## config.mk

```make
export PLATFORM = ihp-sg13g2
export DESIGN_NAME = decode_rf_scoreboard
export DESIGN_NICKNAME = d
export VERILOG_FILES = /design/src/rtl/decode_rf_scoreboard.sv
export SDC_FILE = /design/constraint.sdc
export NUM_CORES = 1
export LEC_CHECK = 0
export CORE_MARGIN = 20
export CORE_UTILIZATION = 69
export DETAILED_ROUTE_END_ITERATION = 7
export DONT_BUFFER_PORTS = 1
export PLACE_DENSITY = 0.92
export SLEW_MARGIN = 25
export SYNTH_ARGS = -nofsm -noshare
export SYNTH_HDL_FRONTEND = slang
export SYNTH_SLANG_ARGS = --single-unit
export TNS_END_PERCENT = 50
```

## constraint.sdc

```tcl
create_clock -name clk -period 4.1 [get_ports clk]
set_input_delay 0.82 -clock clk [delete_from_list [all_inputs] [get_ports clk]]
set_output_delay 0.82 -clock clk [all_outputs]
set_load 0.01 [all_outputs]
```

## src/rtl/decode_rf_scoreboard.sv

```systemverilog
// decode_rf_scoreboard
//   Decode-stage register file with write-to-read bypass and a per-register
//   pending-write scoreboard (2-bit counters, up to MAXPEND outstanding writes).
//
// Ports:
//   clk            rising-edge clock
//   rst            synchronous active-low reset
//   rd_sel1/2      read addresses
//   rd_en1/2       operand used by the issuing instruction (gates stall)
//   rd_data1/2     read data, bypassed from the write-back port
//   wr_en/wr_sel/wr_data   write-back port
//   issue_valid    decode attempts to issue this cycle
//   issue_wr_en    issuing instruction writes a register
//   issue_wr_sel   its destination register
//   stall          issue must not proceed this cycle (combinational)
//   busy_vec       bit i set while register i has outstanding writes
//   err            sticky protocol error (orphan write-back or counter overflow)
module decode_rf_scoreboard #(
    parameter int WIDTH   = 16,
    parameter int AW      = 3,
    parameter int MAXPEND = 3,
    parameter int ZERO_R0 = 0
) (
    input  logic                clk,
    input  logic                rst,
    input  logic [AW-1:0]       rd_sel1,
    input  logic [AW-1:0]       rd_sel2,
    input  logic                rd_en1,
    input  logic                rd_en2,
    output logic [WIDTH-1:0]    rd_data1,
    output logic [WIDTH-1:0]    rd_data2,
    input  logic                wr_en,
    input  logic [AW-1:0]       wr_sel,
    input  logic [WIDTH-1:0]    wr_data,
    input  logic                issue_valid,
    input  logic                issue_wr_en,
    input  logic [AW-1:0]       issue_wr_sel,
    output logic                stall,
    output logic [(2**AW)-1:0]  busy_vec,
    output logic                err
);

    localparam int NREGS = 2**AW;
    localparam logic [1:0] PEND_MAX = 2'(MAXPEND);

    logic [WIDTH-1:0] regs [NREGS];
    logic [1:0]       pend [NREGS];

    logic             wr_to_zero;
    logic             wr_live;
    logic             src_haz1;
    logic             src_haz2;
    logic             dst_haz;
    logic             issue_ok;
    logic             orphan_wb;
    logic [NREGS-1:0] inc;
    logic [NREGS-1:0] dec;
    logic [NREGS-1:0] ovf;

    // Writes to a hard-wired zero register are dropped entirely.
    assign wr_to_zero = (ZERO_R0 != 0) && (wr_sel == '0);
    assign wr_live    = wr_en && !wr_to_zero;

    always_comb begin
        if ((ZERO_R0 != 0) && (rd_sel1 == '0))
            rd_data1 = '0;
        else if (wr_live && (wr_sel == rd_sel1))
            rd_data1 = wr_data;
        else
            rd_data1 = regs[rd_sel1];
    end

    always_comb begin
        if ((ZERO_R0 != 0) && (rd_sel2 == '0))
            rd_data2 = '0;
        else if (wr_live && (wr_sel == rd_sel2))
            rd_data2 = wr_data;
        else
            rd_data2 = regs[rd_sel2];
    end

    // A source is only resolved by bypass when the landing write is the last
    // one outstanding; an older write landing does not carry the newest value.
    assign src_haz1 = rd_en1 && (pend[rd_sel1] != '0)
                      && !(wr_en && (wr_sel == rd_sel1) && (pend[rd_sel1] == 2'd1));
    assign src_haz2 = rd_en2 && (pend[rd_sel2] != '0)
                      && !(wr_en && (wr_sel == rd_sel2) && (pend[rd_sel2] == 2'd1));
    // A full destination counter frees a slot when a write-back lands on it now.
    assign dst_haz  = issue_wr_en && (pend[issue_wr_sel] == PEND_MAX)
                      && !(wr_en && (wr_sel == issue_wr_sel));

    assign stall    = issue_valid && (src_haz1 || src_haz2 || dst_haz);
    assign issue_ok = issue_valid && !stall;

    always_comb begin
        inc = '0;
        dec = '0;
        ovf = '0;
        for (int unsigned i = 0; i < NREGS; i++) begin
            inc[i] = issue_ok && issue_wr_en && (issue_wr_sel == AW'(i));
            dec[i] = wr_en && (wr_sel == AW'(i)) && (pend[i] != '0);
            if ((ZERO_R0 != 0) && (i == 0)) begin
                inc[i] = 1'b0;
                dec[i] = 1'b0;
            end
            ovf[i] = inc[i] && !dec[i] && (pend[i] == PEND_MAX);
        end
    end

    // Write-back to a register with nothing outstanding has no matching issue.
    assign orphan_wb = wr_live && (pend[wr_sel] == '0);

    always_ff @(posedge clk) begin
        if (!rst) begin
            for (int unsigned i = 0; i < NREGS; i++) begin
                regs[i] <= '0;
                pend[i] <= '0;
            end
            err <= 1'b0;
        end else begin
            if (wr_live)
                regs[wr_sel] <= wr_data;
            for (int unsigned i = 0; i < NREGS; i++) begin
                // An overflowing increment is flagged and the counter held.
                if (inc[i] && !dec[i] && !ovf[i])
                    pend[i] <= pend[i] + 2'd1;
                else if (dec[i] && !inc[i])
                    pend[i] <= pend[i] - 2'd1;
            end
            if (orphan_wb || (ovf != '0))
                err <= 1'b1;
        end
    end

    always_comb begin
        busy_vec = '0;
        for (int unsigned i = 0; i < NREGS; i++)
            busy_vec[i] = (pend[i] != '0);
    end

endmodule

```

==> summary.md <==
| Metric | Value |
|---|---|
| GRT overflow | 0 |
| Number of hold buffers added after cts | 0 |
| Failing checks | fanout limit |
| Metal3 Routed Length | roughly 14 mm |
| RSZ-0062 raised after global routing | false |
| Core Area | ~25000 um^2 |
| Worst slew pin tran | 601 ps |
| # diodes | 0 |
| Largest net degree at the start of global routing | 161 |
| CP max FO | 37 |
| Worst r2r dst | pend[5][1]$_DFFE_PP_ |
| Root buffer cell | buf_8 |
| Clock skew | 5.09 ps |
| Reg2reg start | pend[3][1]$_SDFFCE_PN0P_ |
| CTS Buf Count | 49 |
| Clk pwr share | 43.5% |
| Crit end category | output pin |
| Area grow syn2layout | 9.88% |
| Leakage | 0.478 uW |
| R2R depth | 7 |
| # rows | 41 |
| Warnings from Yosys | 1 |
| Routed Antenna Nets | 0 |
| WL final | 34.7 mm |
| Pwr/cell area | 201 nW/um^2 |
| Layout cell share with drive strength beyond 1 | 6.17% |
| Logic pwr share | 5.7% |
| CP required | 3280 ps |
| Synthesized area per cell | 19.8 um^2 |
| Run status | complete, but fails checks |
| Die area | 39700 um^2 |
| Hold Path Origin | err$_SDFFE_PN0P_ |
| Metal4 WL | 2.36 mm |
| Overall power | 3880 uW |
| CTS tree | done |
| Wirelength per Cell | 34.0 um |
| DRT Pass-1 Iters | 5 |
| Worst hold path stage count | 2 |
| Total negative slack | 0 ps |
| Initial antenna violation count | 0 |
| Die Y | 199 um |
| Peak supply drop | 3.92 mV |
| Fill cells | ~900 |
| Switch share | 16.0% |
| Max-fanout violation count | 1 |
| Final Util | roughly 78% |
| Internal power | 3260 uW |
| Fin nets | 1043 |
| Routability Congestion | 0.493 |
| Sink Count | 145 |
| Metal2 Wirelength | 18.1 mm |
| Die width | 199 um |
| Worst reg-to-reg setup slack | 2600 ps |
| Worst hold endpoint | err$_SDFFE_PN0P_ |
| Period utilization | 70.0% |
| Compound-Gate Fraction of Synth Area | between 5 and 6% |
| Clock slew at reported path FFs | around 20 ps |
| Via density | 6.76 |
| DP Wirelength | 22.6 mm |
| Crit path kind | in -> out |
| Vias post-DR | 6905 |
| Place WS | 1220 ps |
| Highest routed layer | Metal4 |
| CTS Buffer Depth | 3 |
| Finished Cell Area | 19300 um^2 |
| Post-route setup slack | 1230 ps |
| CTS H-Tree Depth | 5 |
| Post-DP Area | 17700 um^2 |
| Tmin final | 2870 ps |
| Crit path launch type | primary input |
| Ys flop type | dfrbpq_1 |
| Initial core utilization | 71.2% |
| Arrival @ worst endpoint | 2050 ps |
| Postcts setup bufs | 0 |
| IO Count | 77 |
| Post-CTS sizing | 0 |
| Max-Cap Viols | 0 |
| Worst-Skew Late Latency | 370 ps |
| Final Hold Violating Endpoints | 0 |
| # setup viols final | 0 |
| Unique masters post-synth | 29 |
| Synth Cell Area | 17500 um^2 |
| Vias in the first global route | 6906 |
| TAP cells | 0 |
| Number of port buffers | 0 |
| Number of DRC markers in iteration 0 | 548 |
| Gr usage total | 11.7% |
| Hold/Removal Path Class | reg -> reg |
| P_sw | just over 600 uW |
| Syn Inst Count | 886 |
| Max-slew headroom | between 70 and 80% |
| Sequential share of power | 50.7% |
| Fin. max-slew vios | 0 |
| DR DRC count | 0 |
| Mux contribution to synthesized area | 30.8% |
| Seq/Total Area, Yosys | about two fifths |
| Count of state elements after synthesis | 145 |
| First-pass GRT wire length | 52.1 mm |
| Simple-Gate Fraction of Synth Area | roughly 16% |
| Post-synthesis xor/xnor area fraction | 0.746% |
| Largest family of logic cells by synthesized area | multiplexers |
| Peak Freq | 348 MHz |
## worst max-delay path by stage
stage	end	slack [ps]	depth (start not counted)	start
finish	rd_data1[9]	1230	7	rd_sel1[2]
global route	rd_data1[9]	1030	7	rd_sel1[2]
CTS	rd_data1[9]	1170	7	rd_sel1[2]
detailed placement	rd_data1[10]	1220	6	rd_sel1[2]
global placement	rd_data1[1]	1280	6	rd_sel1[2]
floorplan	stall	1640	9	wr_sel[2]
## cell families after synthesis
| logic type | Yosys count |
|---|---|
| flip-flops | 145 |
| AND/OR/NAND/NOR | 316 |
| XOR/XNOR | 9 |
| multiplexers | 214 |
| AO/OA/AOI/OAI | 96 |
| buffers and inverters | 105 |
| other | 1 |
## stage by stage
step	hold slack (ps)	std cells
2_1_floorplan	287	1030
4_1_cts	340	1021
5_1_grt	369	1021
3_5_place_dp	334	957
6_report	323	1021
3_3_place_gp	328	957
## power by group through the flow
| stage | sequential, uW | clock, uW | combinational (uW) |
|---|---|---|---|
| after CTS | 1970 | 1690 | 221 |
| after floorplan | 1980 | 0 | 262 |
| after global routing | 1970 | 1760 | 238 |
| after detailed placement | 1980 | 0 | 218 |
| final | 1970 | 1690 | 222 |
| after global placement | 1980 | 0 | 215 |
## synth_stat cells, types with 3 or more instances
master | number | area (um^2)
a21o_1 | 4 | 50.8
nand2_1 | 23 | 167
dfrbpq_1 | 145 | 7100
nor3_1 | 9 | 81.6
buf_2 | 29 | 263
nor3_2 | 8 | 131
inv_1 | 4 | 21.8
or4_1 | 3 | 43.5
buf_1 | 53 | 385
a21oi_2 | 4 | 58.1
nand4_1 | 4 | 43.5
nand2b_1 | 5 | 45.4
nor2b_1 | 55 | 499
xnor2_1 | 9 | 131
o21ai_1 | 15 | 136
or2_1 | 11 | 99.8
nor2_1 | 50 | 363
and2_1 | 142 | 1290
mux4_1 | 76 | 2900
mux2_1 | 138 | 2500
buf_4 | 4 | 58.1
buf_8 | 13 | 307
a21oi_1 | 73 | 662
## registers in the layout, summed over array words and instances (netlist names)
signal and cells:
err 1, pend 16, regs 128
## metal layers
metal	global-route usage [%]	vias to the layer above
Metal1	-	3417
Metal4	0.304	0
Metal3	17.0	328
Metal5	0	-
Metal2	31.1	3160
## critical path: stages
cell     delay (ps)
xnor2_1          80
nand4_1         360
buf_1           220
buf_1           180
buf_1           170
nor2_1          100
a21oi_1          90
## area by class of cell
| cell class | count | area (um^2) | share of cell area (%) |
|---|---|---|---|
| clock buffer | 49 | 1500 | 7.81 |
| sequential | 145 | 7100 | 36.9 |
| inverter | 4 | 21.8 | 0.113 |
| clock inverter | 15 | 81.6 | 0.424 |
| tie | 145 | 1050 | 5.47 |
| timing repair buffer | 28 | 203 | 1.06 |
| multi-input combinational | 635 | 9290 | 48.2 |
## cell usage in the layout (no fill, tap or decap), types with 8 or more instances in the layout
cell and instances:
buf_8 33, inv_1 19, nand2_1 23, nor2b_1 55, nor2_1 50, or2_1 11
dfrbpq_1 145, xnor2_1 9, buf_1 28, tiehi 145, nor3_2 8, a21oi_1 73
nor3_1 9, buf_16 16, mux2_1 138, o21ai_1 15, mux4_1 76, and2_1 142
Power figures use the tool's default switching activity.
